===== src/rtl/vm_pkg.sv =====
// vm_pkg: definitions shared by the vending machine FSM and the
// change dispenser.
//   vm_disp_state_t - dispenser state encoding
//   *_CENTS         - coin values and product price
//   TIMER_W         - width of the dispenser cycle timer
//   timer_preset()  - converts a cycle count into a timer load value
package vm_pkg;

   typedef enum logic [2:0] {
      ST_IDLE = 3'd0,
      ST_VEND = 3'd1,
      ST_PAY  = 3'd2,
      ST_GAP  = 3'd3,
      ST_DONE = 3'd4
   } vm_disp_state_t;

   localparam int NICKLE_CENTS  = 5;
   localparam int DIME_CENTS    = 10;
   localparam int QUARTER_CENTS = 25;
   localparam int PRICE_CENTS   = 20;

   localparam int TIMER_W = 16;

   // The timer expires once it has counted down to zero, so a phase that
   // lasts N cycles is loaded with N-1.
   function automatic logic [TIMER_W-1:0] timer_preset(input int cycles);
      return TIMER_W'(cycles - 1);
   endfunction

endpackage


===== src/rtl/vm_cycle_timer.sv =====
// vm_cycle_timer: loadable down-counter with a zero flag.
//   clk        - system clock, rising edge
//   rst        - synchronous active-high reset (count cleared)
//   load       - load load_value this cycle (overrides counting)
//   load_value - value to load
//   expired    - high while the count is zero
module vm_cycle_timer
   import vm_pkg::*;
#(
   parameter int WIDTH = TIMER_W
) (
   input  logic             clk,
   input  logic             rst,
   input  logic             load,
   input  logic [WIDTH-1:0] load_value,
   output logic             expired
);

   logic [WIDTH-1:0] count_reg;

   always_ff @(posedge clk) begin
      if (rst) begin
         count_reg <= '0;
      end else if (load) begin
         count_reg <= load_value;
      end else if (count_reg != '0) begin
         count_reg <= count_reg - 1'b1;
      end
   end

   assign expired = (count_reg == '0);

endmodule


===== src/rtl/vm_change_dispenser.sv =====
// vm_change_dispenser: runs the product-drop motor after each vend pulse,
// then pays the owed nickels one at a time through a req/ack hopper.
// Holds one follow-on vend request.
//   clk, rst      - clock and synchronous active-high reset
//   soda, change  - vend pulse and nickels owed (change valid with soda)
//   eject_ack     - hopper released one nickel
//   vend_motor    - product-drop motor enable
//   eject_req     - request one nickel from the hopper
//   busy          - dispenser not idle (combinational)
//   done          - one-cycle pulse when a vend and its payout finish
//   overflow_err  - sticky: a vend request was dropped (slot full)
//   hopper_fault  - sticky: the hopper failed to acknowledge in time
//   owed          - nickels left unpaid at the last fault
//   total_nickles - count of nickels ejected, wraps
module vm_change_dispenser
   import vm_pkg::*;
#(
   parameter int VEND_CYCLES = 4,
   parameter int EJECT_GAP   = 2,
   parameter int ACK_TIMEOUT = 16
) (
   input  logic        clk,
   input  logic        rst,
   input  logic        soda,
   input  logic [2:0]  change,
   input  logic        eject_ack,
   output logic        vend_motor,
   output logic        eject_req,
   output logic        busy,
   output logic        done,
   output logic        overflow_err,
   output logic        hopper_fault,
   output logic [2:0]  owed,
   output logic [15:0] total_nickles
);

   vm_disp_state_t state_reg, state_next;

   logic [2:0]  coins_reg, coins_next;
   logic        pend_valid_reg, pend_valid_next;
   logic [2:0]  pend_change_reg, pend_change_next;
   logic [15:0] total_reg, total_next;
   logic        fault_reg, fault_next;
   logic [2:0]  owed_reg, owed_next;
   logic        overflow_reg, overflow_next;
   logic        vend_motor_reg, eject_req_reg, done_reg;

   logic               timer_load;
   logic [TIMER_W-1:0] timer_value;
   logic               timer_expired;

   // One timer serves every timed phase; it is reloaded on each state entry.
   vm_cycle_timer #(.WIDTH(TIMER_W)) u_timer (
      .clk        (clk),
      .rst        (rst),
      .load       (timer_load),
      .load_value (timer_value),
      .expired    (timer_expired)
   );

   always_ff @(posedge clk) begin
      if (rst) begin
         state_reg       <= ST_IDLE;
         coins_reg       <= '0;
         pend_valid_reg  <= 1'b0;
         pend_change_reg <= '0;
         total_reg       <= '0;
         fault_reg       <= 1'b0;
         owed_reg        <= '0;
         overflow_reg    <= 1'b0;
         vend_motor_reg  <= 1'b0;
         eject_req_reg   <= 1'b0;
         done_reg        <= 1'b0;
      end else begin
         state_reg       <= state_next;
         coins_reg       <= coins_next;
         pend_valid_reg  <= pend_valid_next;
         pend_change_reg <= pend_change_next;
         total_reg       <= total_next;
         fault_reg       <= fault_next;
         owed_reg        <= owed_next;
         overflow_reg    <= overflow_next;
         // Decoding the next state keeps these outputs registered yet
         // aligned with the state they belong to.
         vend_motor_reg  <= (state_next == ST_VEND);
         eject_req_reg   <= (state_next == ST_PAY);
         done_reg        <= (state_next == ST_DONE);
      end
   end

   always_comb begin
      state_next       = state_reg;
      coins_next       = coins_reg;
      pend_valid_next  = pend_valid_reg;
      pend_change_next = pend_change_reg;
      total_next       = total_reg;
      fault_next       = fault_reg;
      owed_next        = owed_reg;
      overflow_next    = overflow_reg;
      timer_value      = '0;

      case (state_reg)
         ST_IDLE: begin
            if (soda) begin
               coins_next = change;
               state_next = ST_VEND;
            end
         end
         ST_VEND: begin
            if (timer_expired) begin
               state_next = (coins_reg != 3'd0) ? ST_PAY : ST_DONE;
            end
         end
         ST_PAY: begin
            // An ack arriving in the final timeout cycle still counts.
            if (eject_ack) begin
               coins_next = coins_reg - 3'd1;
               total_next = total_reg + 16'd1;
               state_next = (coins_reg == 3'd1) ? ST_DONE : ST_GAP;
            end else if (timer_expired) begin
               fault_next = 1'b1;
               owed_next  = coins_reg;
               coins_next = 3'd0;
               state_next = ST_DONE;
            end
         end
         ST_GAP: begin
            if (timer_expired) begin
               state_next = ST_PAY;
            end
         end
         ST_DONE: begin
            if (pend_valid_reg) begin
               coins_next      = pend_change_reg;
               pend_valid_next = 1'b0;
               state_next      = ST_VEND;
            end else if (soda) begin
               // Empty slot: the request would be stored and served at
               // once, so it bypasses the slot.
               coins_next = change;
               state_next = ST_VEND;
            end else begin
               state_next = ST_IDLE;
            end
         end
         default: begin
            state_next = ST_IDLE;
         end
      endcase

      // Requests arriving while busy go to the single pending slot.
      if (soda && (state_reg != ST_IDLE)) begin
         if (pend_valid_reg) begin
            overflow_next = 1'b1;
         end else if (state_reg != ST_DONE) begin
            pend_valid_next  = 1'b1;
            pend_change_next = change;
         end
      end

      timer_load = (state_next != state_reg);
      case (state_next)
         ST_VEND: timer_value = timer_preset(VEND_CYCLES);
         ST_PAY:  timer_value = timer_preset(ACK_TIMEOUT);
         ST_GAP:  timer_value = timer_preset(EJECT_GAP);
         default: timer_value = '0;
      endcase
   end

   assign busy          = (state_reg != ST_IDLE);
   assign vend_motor    = vend_motor_reg;
   assign eject_req     = eject_req_reg;
   assign done          = done_reg;
   assign overflow_err  = overflow_reg;
   assign hopper_fault  = fault_reg;
   assign owed          = owed_reg;
   assign total_nickles = total_reg;

endmodule


===== config.mk =====
export PLATFORM = asap7
export DESIGN_NAME = vm_change_dispenser
export DESIGN_NICKNAME = d
export VERILOG_FILES = /design/src/rtl/vm_pkg.sv /design/src/rtl/vm_cycle_timer.sv /design/src/rtl/vm_change_dispenser.sv
export SDC_FILE = /design/constraint.sdc
export NUM_CORES = 1
export LEC_CHECK = 0
export BUFFER_PORTS_ARGS = -buffer_cell BUFx4_ASAP7_75t_R
export CAP_MARGIN = 10
export CORE_UTILIZATION = 58
export CORNER = WC
export DETAILED_ROUTE_END_ITERATION = 6
export GPL_TIMING_DRIVEN = 0
export PLACE_DENSITY = 0.88
export SETUP_SLACK_MARGIN = 10.0
export SLEW_MARGIN = 20
export SYNTH_ARGS = -nofsm -noshare
export SYNTH_HDL_FRONTEND = slang
export SYNTH_SLANG_ARGS = --single-unit

===== constraint.sdc =====
# times in ps, capacitances in fF
create_clock -name clk -period 640 [get_ports clk]
set_input_delay 128 -clock clk [delete_from_list [all_inputs] [get_ports clk]]
set_output_delay 128 -clock clk [all_outputs]
set_load 2 [all_outputs]

### Word level (Yosys, flattened, before mapping)

Index checks and enable logic that the tools add are counted.

* bitwise logic cells: 2
* mux-type cells: 22
* reduce and logical (&&, ||, !) cells: 13
* $add $sub $neg: 3
* eq/ne operators: 12

Operators with widths (count)
* 2-to-1 mux 3 bit: 11
* 2-to-1 mux 16 bit: 2
* adder 16 x 1 -> 16 bit, second input constant: 1
* logical NOT 16 bit: 1
* nonzero test 16 bit: 1
* subtractor 16 x 1 -> 16 bit, second input constant: 1
* one-hot mux 3 bit (5 select lines): 1
* equality test 3 x 2 -> 1 bit, second input constant: 4
* one-hot mux 4 bit (3 select lines): 1
* equality test 3 x 1 -> 1 bit, second input constant: 3
* one-hot mux 3 bit (3 select lines): 1
* nonzero test 3 bit: 3
* equality test 3 bit, second input constant: 2
* 2-to-1 mux 1 bit: 6
* inequality test 3 bit, second input constant: 2
* AND reduction 2 bit: 3
* AND reduction 3 bit: 2
* logical NOT 3 bit: 1
* inequality test 3 bit: 1
* subtractor 3 x 1 -> 3 bit, second input constant: 1
* inverter 1 bit: 2
* nonzero test 2 bit: 1
* logical AND 1 bit: 1

* input port bits: 7
* logic and storage cells: 64
* flip-flop bits (word level): 50

### Logic depth before layout (Yosys ltp)

Gate-level depths: netlist of run 1.

* word-level depth: 7
* gate-level depth with buffers: 9

### By module

Synthesis of run 1 repeated with hierarchy kept, for this count alone.

* cell total of the unflattened synthesis: 350
* area total of the unflattened synthesis: 44.338 sq um

Modules (own cells, without submodules)
* vm_change_dispenser: area an instance 29.422 sq um, times used 1, cells an instance 241
* vm_cycle_timer: area an instance 14.915 sq um, times used 1, cells an instance 109

### Worst setup path after synthesis of run 1

No wires, ideal clock.

* kind: input-to-reg
* start point: input port eject_ack
* end point: register total_reg[10], in the netlist total_nickles[10]
* arrival: 488.1 ps
* library setup time: 27.6 ps
* required time: 612.4 ps
* cell stages on the path: 6
* slack: 124.3 ps
* cell sequence: NAND2x2 -> OR5x2 -> OR5x2 -> OR5x1 -> XNOR2x1 -> AND2x4

* cells in the longest elaborated chain, start to end: 1

RTL lines
* start: declaration: line vm_change_dispenser.sv:26 `input logic eject_ack,`
* AND reduction 2 bit (no source line)
* end signal: assignment: line vm_change_dispenser.sv:79 `total_reg <= total_next;`
* end: declaration: line vm_change_dispenser.sv:42 `logic [15:0] total_reg, total_next;`

No other way between the ends.
A chain may end at the register's enable or synchronous reset.

### Worst setup path in the final report of run 1

* start point: register u_timer.count_reg[12]
* end point: register u_timer.count_reg[1]

* cells in the longest elaborated chain, start to end: 7

RTL lines
* start: declaration: line vm_cycle_timer.sv:19 `logic [WIDTH-1:0] count_reg;`
* start signal: assignment: line vm_cycle_timer.sv:25 `count_reg <= load_value;`
* start signal: assignment: line vm_cycle_timer.sv:27 `count_reg <= count_reg - 1'b1;`
* logical NOT 16 bit: line vm_cycle_timer.sv:31 `assign expired = (count_reg == '0);`
* 2-to-1 mux 3 bit: line vm_change_dispenser.sv:120 `end else if (timer_expired) begin`
* 2-to-1 mux 3 bit: line vm_change_dispenser.sv:116 `if (eject_ack) begin`
* one-hot mux 3 bit (5 select lines): line vm_change_dispenser.sv:102 `case (state_reg)`
* equality test 3 x 2 -> 1 bit or equality test 3 x 1 -> 1 bit (tied branches): line vm_change_dispenser.sv:162 `case (state_next)`
* one-hot mux 4 bit (3 select lines): line vm_change_dispenser.sv:162
* 2-to-1 mux 16 bit: line vm_cycle_timer.sv:24 `end else if (load) begin`

Several ways; a longest one is shown, not always the timed one.

==> tab_implementation.tex, run 1 <==
\begin{tabular}{lr}
\hline
Metric & Value \\
\hline
\multicolumn{2}{l}{\textbf{Detailed routing}} \\
Detailed Route WL & 553 um \\
Number of nets with antenna violations after detailed routing & 0 \\
Iteration-0 DRC count of the detailed router & 24 \\
Number of vias in the routed layout & 2,428 \\
Final routed DRC violation total & 0 \\
Number of iterations in the first detailed-routing pass & 4 \\
Wire length per cell & 1.48 um \\
Vias per cell & 6.51 \\
\multicolumn{2}{l}{\textbf{CTS}} \\
CTS sink count & 49 \\
Number of buffers on the longest clock path & 2 \\
TritonCTS clock tree & done \\
CTS Hold Bufs & 0 \\
Clock-pin slew of the registers on the worst-case setup and hold paths & 65 ps \\
Post-CTS sizing & 0 \\
Clock latency at the later pin of the worst-skew pair & 86 ps \\
Clock root buffer & BUFx2\_ASAP7\_75t\_R \\
Total setup buffers inserted after CTS & 0 \\
TritonCTS Buffers & 5 \\
Level count of the clock H-tree & 2 \\
\multicolumn{2}{l}{\textbf{Setup path}} \\
Internal reg-to-reg setup slack & 101 ps \\
Setup Crit Path Kind & flip-flop to flip-flop \\
Reg-to-reg endpoint & u\_timer.count\_reg[1]\$\_SDFFE\_PP0P\_ \\
Required time of the critical path & 729 ps \\
Worst R2R Path Depth & 8 \\
Type of element launching the critical path & flip-flop \\
Max Fanout on Critical Path & 10 \\
Arrival time reported for the critical path endpoint & 628 ps \\
RR Startpoint & u\_timer.count\_reg[12]\$\_SDFFE\_PP0P\_ \\
Endpoint kind of the worst setup timing path & flip-flop \\
\multicolumn{2}{l}{\textbf{Timing}} \\
Relative slew slack & 69.6\% \\
Number of hold violations in the final report & 0 \\
Maximum clock frequency & 1860 MHz \\
Final worst path period share & 84.2\% \\
Accumulated negative setup slack & 0 ps \\
Min Clock Period, post-route & 539 ps \\
Final setup skew & 9.78 ps \\
Unrepaired setup endpoints after global routing & no \\
Final setup violation count & 0 \\
Max Transition Viols Final & 0 \\
Pin slew with the least headroom to its limit & 97.1 ps \\
\multicolumn{2}{l}{\textbf{Yosys}} \\
Total nets after synthesis & 286 \\
Number of cells produced by synthesis & 279 \\
Fraction of synthesized cell area in xor and xnor cells & 5.81\% \\
Synth Area per Inst & 0.129 um2 \\
Area share of and/or/nand/nor cells after synthesis & 26.3\% \\
Number of storage elements in the synthesis netlist & 49 \\
Combinational family with the most area after synthesis & simple AND/OR/NAND/NOR gates \\
Number of distinct library cell variants in the gate-level netlist after synthesis & 37 \\
Synth warn & 1 \\
Sequential fraction of the synthesis area & 39.6\% \\
Fraction of the mapped netlist area in adder cells & 0\% \\
Netlist Area Pre-Place & 36.1 um2 \\
Compound-cell area share of the yosys netlist & 19.4\% \\
\multicolumn{2}{l}{\textbf{Floorplan}} \\
Placeable core region & 59.2 um2 \\
Height of the die & 9.89 um \\
Horizontal die dimension & 9.89 um \\
Number of I/O pins & 32 \\
Area of the die & 97.8 um2 \\
Rows & 28 \\
Starting density of the core & 61.0\% \\
\multicolumn{2}{l}{\textbf{Power}} \\
Maximum ir drop on the vdd rail & 1.85 mV \\
Power consumption & 0.234 mW \\
Leakage power & 611 nW \\
Power density over the cells & 5640 nW/um2 \\
\multicolumn{2}{l}{\textbf{GRT}} \\
GR Overflow Total & 0 \\
GRT Total Usage & 7.24\% \\
Wire length of the first global-routing pass & 933 um \\
Via count of the first global-routing pass & 2,271 \\
Pin count of the biggest net entering global routing & 16 \\
\multicolumn{2}{l}{\textbf{Min path}} \\
Endpoint, Worst Hold & overflow\_err\$\_SDFFE\_PP0P\_ \\
Hold Startpoint & overflow\_err\$\_SDFFE\_PP0P\_ \\
Hold WC Path Type & flip-flop to flip-flop \\
Cell count of the worst hold path & 1 \\
\multicolumn{2}{l}{\textbf{Cells and area}} \\
Total inserted antenna cells & 0 \\
Most common cell after layout, fill and taps aside & DFFHQNx1\_ASAP7\_75t\_R \\
Layout overhead on the synthesized area & 15.0\% \\
NumNets Final & 323 \\
Share of final-layout standard cells stronger than drive strength 1 & 42.3\% \\
Leading cell types in the layout, fill and taps excluded & 49 x DFFHQNx1\_ASAP7\_75t\_R, 37 x INVx1\_ASAP7\_75t\_R, 30 x BUFx4\_ASAP7\_75t\_R \\
\multicolumn{2}{l}{\textbf{Placed design}} \\
Routability cong. & 0.542 \\
Detailed-placement wirelength estimate & 431 um \\
Count of buffers from port buffering & 30 \\
\multicolumn{2}{l}{\textbf{Run}} \\
Max-cap violations & 0 \\
\multicolumn{2}{l}{\textbf{Status}} \\
Run status & finished, final reports clean \\
\hline
\end{tabular}
-- metal layers --
layer	wire length (um)	GRT usage, %	vias to the layer above
M1	-	-	1005
M2	217	16.0	1285
M3	269	14.0	116
M4	48	3.14	22
M5	17	2.37	0
M6	0	0	0
M7	0	0	-
-- critical path: stages (launching register included) --
cell	delay, ps
DFFHQNx1_ASAP7_75t_R	107
AND5x1_ASAP7_75t_R	81
AND4x1_ASAP7_75t_R	79
BUFx3_ASAP7_75t_R	60
OAI22x1_ASAP7_75t_R	30
NOR2x1_ASAP7_75t_R	41
XNOR2x2_ASAP7_75t_R	64
OA211x2_ASAP7_75t_R	48
BUFx2_ASAP7_75t_R	30
-- worst max path at each step --
stage                                                   from                           endpoint  slack [ps]
final                     u_timer.count_reg[12]$_SDFFE_PP0P_  u_timer.count_reg[1]$_SDFFE_PP0P_         101
after global routing      u_timer.count_reg[10]$_SDFFE_PP0P_  u_timer.count_reg[1]$_SDFFE_PP0P_          93
after CTS                 u_timer.count_reg[12]$_SDFFE_PP0P_  u_timer.count_reg[1]$_SDFFE_PP0P_         104
after detailed placement                           eject_ack     total_nickles[10]$_SDFFE_PP0P_          68
after global placement                             eject_ack     total_nickles[10]$_SDFFE_PP0P_          71
after floorplan                                    eject_ack     total_nickles[10]$_SDFFE_PP0P_         124
-- Yosys cell counts (all sizes together) --
library cell	n	share of area [%]
OA222	3	1.5
NAND2	16	4.0
OR3	5	1.2
OA211	10	3.2
OAI21	10	3.2
OAI22	1	0.40
NOR3	1	0.44
OR5	4	1.4
OR4	5	1.5
OR2	3	0.81
BUF	17	4.0
NAND3	1	0.44
DFFHQN	49	40
AO21	9	2.2
AOI21	9	2.9
OA21	17	4.8
AND3	19	4.6
AOI22	1	0.40
OA22	2	0.81
AND2	23	5.7
INV	38	4.9
XNOR2	11	4.9
AND5	3	0.97
NOR2	15	3.6
XOR2	2	0.89
AND4	5	1.5
-- cells by family after synthesis --
kind of cell,after synthesis
AO/OA/AOI/OAI,62
XOR/XNOR,13
buffers and inverters,55
flip-flops,49
AND/OR/NAND/NOR,100
-- cell type report --
class / count / area [um2]
plain buffers: 17 / 1.46
clock buffers: 6 / 0.569
clock inverters: 2 / 0.146
fillers: 306 / 17.7
inverters: 38 / 1.76
multi-input cells: 175 / 18.6
flip-flops and latches: 49 / 14.3
well taps: 56 / 1.63
repair buffers: 30 / 3.06
-- metrics by stage --
stage / std cells / utilization [%] / instance area (um2) / hold slack (ps) / setup slack, ps
detailed placement: 365 / 68.9 / 40.8 / 79.6 / 68.2
finish: 373 / 70.1 / 41.5 / 77.8 / 101
global route: 373 / 70.1 / 41.5 / 80.0 / 92.6
floorplan: 279 / - / 36.1 / 76.5 / 124
global placement: 365 / 68.9 / 40.8 / 79.4 / 70.5
CTS: 373 / 70.1 / 41.5 / 78.1 / 104
-- report_power, final --
group          internal [mW]  total [mW]  switching (mW)  leakage [nW]
logic                 0.0521       0.104          0.0511           473
clock network         0.0126      0.0345          0.0219          11.1
registers             0.0875      0.0963         0.00866           127
total                  0.152       0.234          0.0816           611
Note: power is estimated with default switching activity, not from simulation.
==> run 2: changes to the inputs <==
--- a/config.mk
+++ b/config.mk
@@ -7,11 +7,11 @@
 export LEC_CHECK = 0
 export BUFFER_PORTS_ARGS = -buffer_cell BUFx4_ASAP7_75t_R
 export CAP_MARGIN = 10
-export CORE_UTILIZATION = 58
+export CORE_UTILIZATION = 53
 export CORNER = WC
 export DETAILED_ROUTE_END_ITERATION = 6
 export GPL_TIMING_DRIVEN = 0
-export PLACE_DENSITY = 0.88
+export PLACE_DENSITY = 0.85
 export SETUP_SLACK_MARGIN = 10.0
 export SLEW_MARGIN = 20
 export SYNTH_ARGS = -nofsm -noshare
==> constraint.sdc (replaced) <==
# times in ps, capacitances in fF
create_clock -name clk -period 460 [get_ports clk]
set_input_delay 92 -clock clk [delete_from_list [all_inputs] [get_ports clk]]
set_output_delay 92 -clock clk [all_outputs]
set_load 2 [all_outputs]
==> run 2 against run 1 <==
Effect of this change: the flow now finishes with violations (negative setup slack); clock-buffer cell count fell by 1; cell count rose by 11%; flip-flop and latch count did not move; total power rose by 53%; via count rose by 3.3%; fmax rose by 11%; largest power group unchanged; highest routed layer unchanged.
==> tab_implementation.tex, run 2 (synthesis results as in run 1) <==
\begin{tabular}{lr}
\hline
Metric & Value \\
\hline
\multicolumn{2}{l}{\textbf{Timing}} \\
Min Clock Period, post-route & 487 ps (was 539 ps) \\
Number of hold violations in the final report & 0 (unchanged) \\
Final setup violation count & 17 (was 0) \\
Final worst path period share & 106\% (was 84.2\%) \\
Final setup slack of the worst path & -27.0 ps (was 101 ps) \\
Accumulated negative setup slack & -231 ps (was 0 ps) \\
Pin slew with the least headroom to its limit & 94.7 ps (was 97.1 ps) \\
Final hold slack & 44.2 ps (was 77.8 ps) \\
Maximum clock frequency & 2050 MHz (was 1860 MHz) \\
Max Transition Viols Final & 0 (unchanged) \\
Relative slew slack & 70.4\% (was 69.6\%) \\
Unrepaired setup endpoints after global routing & yes (was no) \\
Final setup skew & 11.6 ps (was 9.78 ps) \\
\multicolumn{2}{l}{\textbf{Power}} \\
Maximum ir drop on the vdd rail & 3.07 mV (was 1.85 mV) \\
Power density over the cells & 7930 nW/um2 (was 5640 nW/um2) \\
NetSw & 0.126 mW (was 0.0816 mW) \\
Leakage power & 685 nW (was 611 nW) \\
Part of the power in the clock network & 12.6\% (was 14.7\%) \\
Internal power component & 0.232 mW (was 0.152 mW) \\
Logic gate share of total power & 50.6\% (was 44.2\%) \\
Net switching share of the total power & 35.1\% (was 34.8\%) \\
Sequential power share & 36.8\% (was 41.1\%) \\
Power consumption & 0.359 mW (was 0.234 mW) \\
\multicolumn{2}{l}{\textbf{GRT}} \\
GR Overflow Total & 0 (unchanged) \\
Wire length of the first global-routing pass & 975 um (was 933 um) \\
Via count of the first global-routing pass & 2,357 (was 2,271) \\
Pin count of the biggest net entering global routing & 17 (was 16) \\
GRT Total Usage & 7.35\% (was 7.24\%) \\
\multicolumn{2}{l}{\textbf{Placed design}} \\
Detailed-placement wirelength estimate & 423 um (was 431 um) \\
Post-placement cell count & 369 (was 365) \\
Count of buffers from port buffering & 30 (unchanged) \\
Routability cong. & 0.532 (was 0.542) \\
\multicolumn{2}{l}{\textbf{Min path}} \\
Hold Startpoint & soda (was overflow\_err\$\_SDFFE\_PP0P\_) \\
Hold WC Path Type & primary input to flip-flop (was flip-flop to flip-flop) \\
Endpoint, Worst Hold & pend\_valid\_reg\$\_SDFF\_PP0\_ (was overflow\_err\$\_SDFFE\_PP0P\_) \\
Cell count of the worst hold path & 3 (was 1) \\
\multicolumn{2}{l}{\textbf{Detailed routing}} \\
Vias per cell & 6.08 (was 6.51) \\
Number of nets with antenna violations after detailed routing & 0 (unchanged) \\
Number of vias in the routed layout & 2,509 (was 2,428) \\
Wire length per cell & 1.46 um (was 1.48 um) \\
Number of iterations in the first detailed-routing pass & 3 (was 4) \\
Final routed DRC violation total & 0 (unchanged) \\
Detailed Route WL & 602 um (was 553 um) \\
Iteration-0 DRC count of the detailed router & 37 (was 24) \\
\multicolumn{2}{l}{\textbf{Setup path}} \\
Required time of the critical path & 530 ps (was 729 ps) \\
Setup Crit Path Kind & flip-flop to flip-flop (unchanged) \\
Endpoint kind of the worst setup timing path & flip-flop (unchanged) \\
Max Fanout on Critical Path & 3 (was 10) \\
Worst R2R Path Depth & 8 (unchanged) \\
Arrival time reported for the critical path endpoint & 557 ps (was 628 ps) \\
RR Startpoint & done\$\_SDFF\_PP0\_ (was u\_timer.count\_reg[12]\$\_SDFFE\_PP0P\_) \\
Internal reg-to-reg setup slack & -27 ps (was 101 ps) \\
Reg-to-reg endpoint & total\_nickles[15]\$\_SDFFE\_PP0P\_ (was u\_timer.count\_reg[1]\$\_SDFFE\_PP0P\_) \\
Type of element launching the critical path & flip-flop (unchanged) \\
\multicolumn{2}{l}{\textbf{Cells and area}} \\
Total inserted antenna cells & 0 (unchanged) \\
Area occupied by multi-input gates & 19.2 um2 (was 18.6 um2) \\
Leading cell types in the layout, fill and taps excluded & 49 x DFFHQNx1\_ASAP7\_75t\_R, 44 x BUFx2\_ASAP7\_75t\_R, 35 x INVx1\_ASAP7\_75t\_R (was 49 x DFFHQNx1\_ASAP7\_75t\_R, 37 x INVx1\_ASAP7\_75t\_R, 30 x BUFx4\_ASAP7\_75t\_R) \\
Register Area & 14.3 um2 (unchanged) \\
Layout overhead on the synthesized area & 25.3\% (was 15.0\%) \\
Final cell count without fillers & 413 (was 373) \\
NumNets Final & 359 (was 323) \\
Utilization of the core after routing & 68.0\% (was 70.1\%) \\
Fill count & 329 (was 306) \\
Share of final-layout standard cells stronger than drive strength 1 & 50.7\% (was 42.3\%) \\
Most common cell after layout, fill and taps aside & DFFHQNx1\_ASAP7\_75t\_R (unchanged) \\
\multicolumn{2}{l}{\textbf{CTS}} \\
Clock latency at the later pin of the worst-skew pair & 89 ps (was 86 ps) \\
Number of buffers on the longest clock path & 2 (unchanged) \\
CTS Hold Bufs & 0 (unchanged) \\
TritonCTS clock tree & done (unchanged) \\
Clock root buffer & BUFx2\_ASAP7\_75t\_R (unchanged) \\
Clock-pin slew of the registers on the worst-case setup and hold paths & 71 ps (was 65 ps) \\
Level count of the clock H-tree & 2 (unchanged) \\
CTS sink count & 49 (unchanged) \\
TritonCTS Buffers & 5 (unchanged) \\
\multicolumn{2}{l}{\textbf{Floorplan}} \\
Height of the die & 10.3 um (was 9.89 um) \\
Number of I/O pins & 32 (unchanged) \\
Area of the die & 105 um2 (was 97.8 um2) \\
Placeable core region & 66.5 um2 (was 59.2 um2) \\
Starting density of the core & 54.3\% (was 61.0\%) \\
Horizontal die dimension & 10.3 um (was 9.89 um) \\
Rows & 30 (was 28) \\
\multicolumn{2}{l}{\textbf{Status}} \\
Run status & complete, but fails checks (was finished, final reports clean) \\
Violated checks & negative setup slack \\
\multicolumn{2}{l}{\textbf{Run}} \\
Max-cap violations & 0 (unchanged) \\
\hline
\end{tabular}
[run 2: cell count changes in the layout (fill, tap and decap cells not counted), sizes merged]
cell,before,now
BUF,53,88
INV,40,41
[run 2: worst max-delay path, stage by stage, from the launching register on]
cell                  delay [ps]
DFFHQNx1_ASAP7_75t_R          95
BUFx12_ASAP7_75t_R            41
INVx8_ASAP7_75t_R              9
OR5x2_ASAP7_75t_R             79
BUFx3_ASAP7_75t_R             34
OR4x2_ASAP7_75t_R             73
OR4x1_ASAP7_75t_R             62
XNOR2x2_ASAP7_75t_R           47
AND2x2_ASAP7_75t_R            28
[run 2: worst max path at each step]
stage                     cells after the start             from                             end  slack [ps]
after CTS                                     7  done$_SDFF_PP0_  total_nickles[10]$_SDFFE_PP0P_         -40
after detailed placement                      7        eject_ack  total_nickles[10]$_SDFFE_PP0P_         -64
after floorplan                               7  done$_SDFF_PP0_  total_nickles[10]$_SDFFE_PP0P_         -25
final                                         8  done$_SDFF_PP0_  total_nickles[15]$_SDFFE_PP0P_         -27
after global placement                        7        eject_ack  total_nickles[10]$_SDFFE_PP0P_         -60
after global routing                          8  done$_SDFF_PP0_  total_nickles[15]$_SDFFE_PP0P_         -37
[run 2: repair_timing]
item | CTS | global route
resized for setup | 3 | 14
setup buffers | 16 | 20
setup endpoints to repair | 23 | 27
pin swaps | 10 | 18
[run 2: cell type report]
class / instances / area share [%]
Multi-Input combinational cell: 175 / 42.5
Sequential cell: 49 / 31.6
Timing Repair Buffer: 66 / 12.9
Inverter: 38 / 3.96
Tap cell: 60 / 3.87
Buffer: 17 / 3.80
Clock buffer: 5 / 0.806
Clock inverter: 3 / 0.580
[run 2: layer usage]
layer  part of all wire [%]  GRT usage [%]  routed length (um)  vias up
M5                      4.0           2.65                  24        0
M1                        -              -                   -     1078
M7                        0              0                   0        -
M3                       51           15.1                 305      108
M2                       38           15.3                 226     1294
M6                        0              0                   0        0
M4                      7.5           2.75                  45       29
[run 2: power groups by stage]
stage | sequential (mW) | clock (mW) | combinational, mW
finish | 0.132 | 0.0452 | 0.181
global route | 0.133 | 0.0487 | 0.189
CTS | 0.132 | 0.0460 | 0.160
detailed placement | 0.138 | 0 | 0.149
global placement | 0.138 | 0 | 0.148
floorplan | 0.137 | 0 | 0.133
[run 2: through the flow]
stage	cell area, um2	setup WS, ps
6_report	45.2	-27.0
5_1_grt	45.2	-37.4
4_1_cts	43.4	-40.0
3_5_place_dp	41.3	-63.9
3_3_place_gp	41.3	-59.6
2_1_floorplan	36.5	-24.9
==> run 3: changes to the inputs <==
--- a/config.mk
+++ b/config.mk
@@ -11,7 +11,7 @@
 export CORNER = WC
 export DETAILED_ROUTE_END_ITERATION = 6
 export GPL_TIMING_DRIVEN = 0
-export PLACE_DENSITY = 0.85
+export PLACE_DENSITY = 0.78
 export SETUP_SLACK_MARGIN = 10.0
 export SLEW_MARGIN = 20
 export SYNTH_ARGS = -nofsm -noshare
==> constraint.sdc (replaced) <==
# times in ps, capacitances in fF
create_clock -name clk -period 460 [get_ports clk]
set_input_delay 46 -clock clk [delete_from_list [all_inputs] [get_ports clk]]
set_output_delay 46 -clock clk [all_outputs]
set_load 2 [all_outputs]
==> run 3 against run 2 <==
Effect of this change: the run still ends with negative setup slack unresolved; total power rose by 5.3%; hold slack lost 17 ps; setup slack worse by 3.8 ps; critical path depth fell by 1; utilization rose by 1.3 points; combinational power increased by 2%; critical path type unchanged; critical endpoint is now total_nickles[10]$_SDFFE_PP0P_; highest routed layer unchanged.
==> tab_implementation.tex, run 3 (synthesis results as in run 1) <==
\begin{tabular}{lr}
\hline
Metric & Value \\
\hline
\multicolumn{2}{l}{\textbf{Timing}} \\
Final setup skew & 10.6 ps (was 11.6 ps) \\
Min Clock Period, post-route & 491 ps (was 487 ps) \\
Pin slew with the least headroom to its limit & 98.5 ps (was 94.7 ps) \\
Number of hold violations in the final report & 0 (unchanged) \\
Final setup slack of the worst path & -30.8 ps (was -27.0 ps) \\
Unrepaired setup endpoints after global routing & yes (unchanged) \\
Final worst path period share & 107\% (was 106\%) \\
Final setup violation count & 17 (unchanged) \\
Max Transition Viols Final & 0 (unchanged) \\
Final hold slack & 27.1 ps (was 44.2 ps) \\
Maximum clock frequency & 2040 MHz (was 2050 MHz) \\
Relative slew slack & 69.2\% (was 70.4\%) \\
\multicolumn{2}{l}{\textbf{Min path}} \\
Hold WC Path Type & primary input to flip-flop (unchanged) \\
Cell count of the worst hold path & 4 (was 3) \\
\multicolumn{2}{l}{\textbf{Setup path}} \\
Slowest-stage cell, CP & DFFHQNx1\_ASAP7\_75t\_R (unchanged) \\
List of cells traversed by the critical path & BUFx12 > INVx8 > OR5x2 > OR5x2 > OR5x1 > XNOR2x1 > AND2x4 (was BUFx12 > INVx8 > OR5x2 > BUFx3 > OR4x2 > OR4x1 > XNOR2x2 > AND2x2) \\
Worst R2R Path Depth & 7 (was 8) \\
Required time of the critical path & 525 ps (was 530 ps) \\
Setup Crit Path Kind & flip-flop to flip-flop (unchanged) \\
Max Fanout on Critical Path & 4 (was 3) \\
Arrival time reported for the critical path endpoint & 556 ps (was 557 ps) \\
Crit path top cell by count & OR5x2\_ASAP7\_75t\_R \\
Endpoint kind of the worst setup timing path & flip-flop (unchanged) \\
Type of element launching the critical path & flip-flop (unchanged) \\
Maximum cell stage delay along the critical path & 97 ps (was 95 ps) \\
\multicolumn{2}{l}{\textbf{Cells and area}} \\
Area occupied by multi-input gates & 19.4 um2 (was 19.2 um2) \\
Total inserted antenna cells & 0 (unchanged) \\
NumNets Final & 362 (was 359) \\
Leading cell types in the layout, fill and taps excluded & 50 x BUFx2\_ASAP7\_75t\_R, 49 x DFFHQNx1\_ASAP7\_75t\_R, 35 x INVx1\_ASAP7\_75t\_R (was 49 x DFFHQNx1\_ASAP7\_75t\_R, 44 x BUFx2\_ASAP7\_75t\_R, 35 x INVx1\_ASAP7\_75t\_R) \\
Post-route standard cell area excluding fillers & 46.1 um2 (was 45.2 um2) \\
Share of final-layout standard cells stronger than drive strength 1 & 51.7\% (was 50.7\%) \\
Most common cell after layout, fill and taps aside & BUFx2\_ASAP7\_75t\_R (was DFFHQNx1\_ASAP7\_75t\_R) \\
Layout overhead on the synthesized area & 27.7\% (was 25.3\%) \\
Fill count & 350 (was 329) \\
Register Area & 14.3 um2 (unchanged) \\
\multicolumn{2}{l}{\textbf{Placed design}} \\
Detailed-placement wirelength estimate & 423 um (about the same) \\
Placement Cell Area & 41.3 um2 (unchanged) \\
Routability cong. & 0.535 (was 0.532) \\
Count of buffers from port buffering & 30 (unchanged) \\
\multicolumn{2}{l}{\textbf{Floorplan}} \\
Number of I/O pins & 32 (unchanged) \\
Horizontal die dimension & 10.3 um (unchanged) \\
Placeable core region & 66.5 um2 (unchanged) \\
Height of the die & 10.3 um (unchanged) \\
Area of the die & 105 um2 (unchanged) \\
Starting density of the core & 54.3\% (unchanged) \\
Rows & 30 (unchanged) \\
\multicolumn{2}{l}{\textbf{Power}} \\
Maximum ir drop on the vdd rail & 3.25 mV (was 3.07 mV) \\
Part of the power in the clock network & 16.3\% (was 12.6\%) \\
Leakage power & 702 nW (was 685 nW) \\
Net switching share of the total power & 33.2\% (was 35.1\%) \\
NetSw & 0.125 mW (was 0.126 mW) \\
Sequential power share & 34.7\% (was 36.8\%) \\
Logic gate share of total power & 49.0\% (was 50.6\%) \\
Internal power component & 0.252 mW (was 0.232 mW) \\
Power density over the cells & 8190 nW/um2 (was 7930 nW/um2) \\
\multicolumn{2}{l}{\textbf{CTS}} \\
Clock latency at the later pin of the worst-skew pair & 86 ps (was 89 ps) \\
Clock-pin slew of the registers on the worst-case setup and hold paths & 72 ps (was 71 ps) \\
Clock root buffer & BUFx2\_ASAP7\_75t\_R (unchanged) \\
TritonCTS clock tree & done (unchanged) \\
Level count of the clock H-tree & 2 (unchanged) \\
TritonCTS Buffers & 5 (unchanged) \\
Number of buffers on the longest clock path & 2 (unchanged) \\
CTS sink count & 49 (unchanged) \\
\multicolumn{2}{l}{\textbf{Detailed routing}} \\
Number of iterations in the first detailed-routing pass & 3 (unchanged) \\
Number of nets with antenna violations after detailed routing & 0 (unchanged) \\
Iteration-0 DRC count of the detailed router & 76 (was 37) \\
Vias per cell & 6.16 (was 6.08) \\
Wire length per cell & 1.47 um (was 1.46 um) \\
Number of vias in the routed layout & 2,562 (was 2,509) \\
Final routed DRC violation total & 0 (unchanged) \\
Detailed Route WL & 612 um (was 602 um) \\
\multicolumn{2}{l}{\textbf{Run}} \\
Max-cap violations & 0 (unchanged) \\
\multicolumn{2}{l}{\textbf{GRT}} \\
Wire length of the first global-routing pass & 1.00 mm (was 975 um) \\
GR Overflow Total & 0 (unchanged) \\
Via count of the first global-routing pass & 2,385 (was 2,357) \\
GRT Total Usage & 7.42\% (was 7.35\%) \\
Pin count of the biggest net entering global routing & 16 (was 17) \\
\multicolumn{2}{l}{\textbf{Status}} \\
Violated checks & negative setup slack (unchanged) \\
Run status & complete, but fails checks (unchanged) \\
\hline
\end{tabular}
run 3: cell count changes in the layout (fill, tap and decap cells not counted), sizes merged:
cell and delta:
BUF +5, INV -2
run 3: final cells by class:
| type | count | share of cell area, % |
|---|---|---|
| Multi-Input combinational cell | 175 | 42.1 |
| Timing Repair Buffer | 70 | 13.6 |
| Inverter | 38 | 3.89 |
| Clock buffer | 7 | 1.99 |
| Clock inverter | 1 | 0.158 |
| Tap cell | 60 | 3.80 |
| Buffer | 16 | 3.42 |
| Sequential cell | 49 | 31.0 |
run 3: metal layers:
metal,vias up,global-route usage (%),wire [um]
M3,92,15.2,301
M4,23,2.75,37
M6,0,0,0
M2,1365,15.9,254
M1,1082,-,-
M7,-,0,0
M5,0,2.15,19
run 3: repair_timing:
action | CTS | global route
endpoints found under the hold margin | 0 | 1
hold buffers | 0 | 1
pin swaps | 10 | 10
setup buffers | 33 | 7
setup endpoints to repair | 22 | 27
resized for setup | 9 | 10
run 3: worst paths after layout:
kind,from,to,slack [ps]
worst max register to register,done$_SDFF_PP0_,total_nickles[10]$_SDFFE_PP0P_,-31
worst max-delay path,done$_SDFF_PP0_,total_nickles[10]$_SDFFE_PP0P_,-31
worst min register to register,hopper_fault$_SDFFE_PP0P_,hopper_fault$_SDFFE_PP0P_,80
worst min-delay path,soda,pend_valid_reg$_SDFF_PP0_,27
run 3: critical path, delay by kind of cell, from the launching register on:
| kind | cells | cell delay, ps |
|---|---|---|
| and+or+nand+nor | 4 | 289 |
| xor gates and xnor gates | 1 | 30 |
| buffers and inverters | 2 | 52 |
| DFF | 1 | 97 |
run 3: power groups by stage:
stage	clock network (mW)	logic (mW)	registers, mW
after floorplan	0	0.133	0.137
after global placement	0	0.149	0.138
after detailed placement	0	0.150	0.138
after CTS	0.0618	0.175	0.131
after global routing	0.0646	0.192	0.132
final	0.0616	0.185	0.131
run 3: per-stage QoR:
step	worst slack [ps]	utilization [%]	TNS, ps	total power, mW	cells
3_5_place_dp	-40.8	62.1	-398	0.288	369
3_3_place_gp	-38.5	62.1	-377	0.287	369
5_1_grt	-37.2	69.3	-435	0.389	416
4_1_cts	-40.8	67.8	-199	0.368	409
6_report	-30.8	69.3	-251	0.378	416
2_1_floorplan	-24.9	-	-98.1	0.270	279
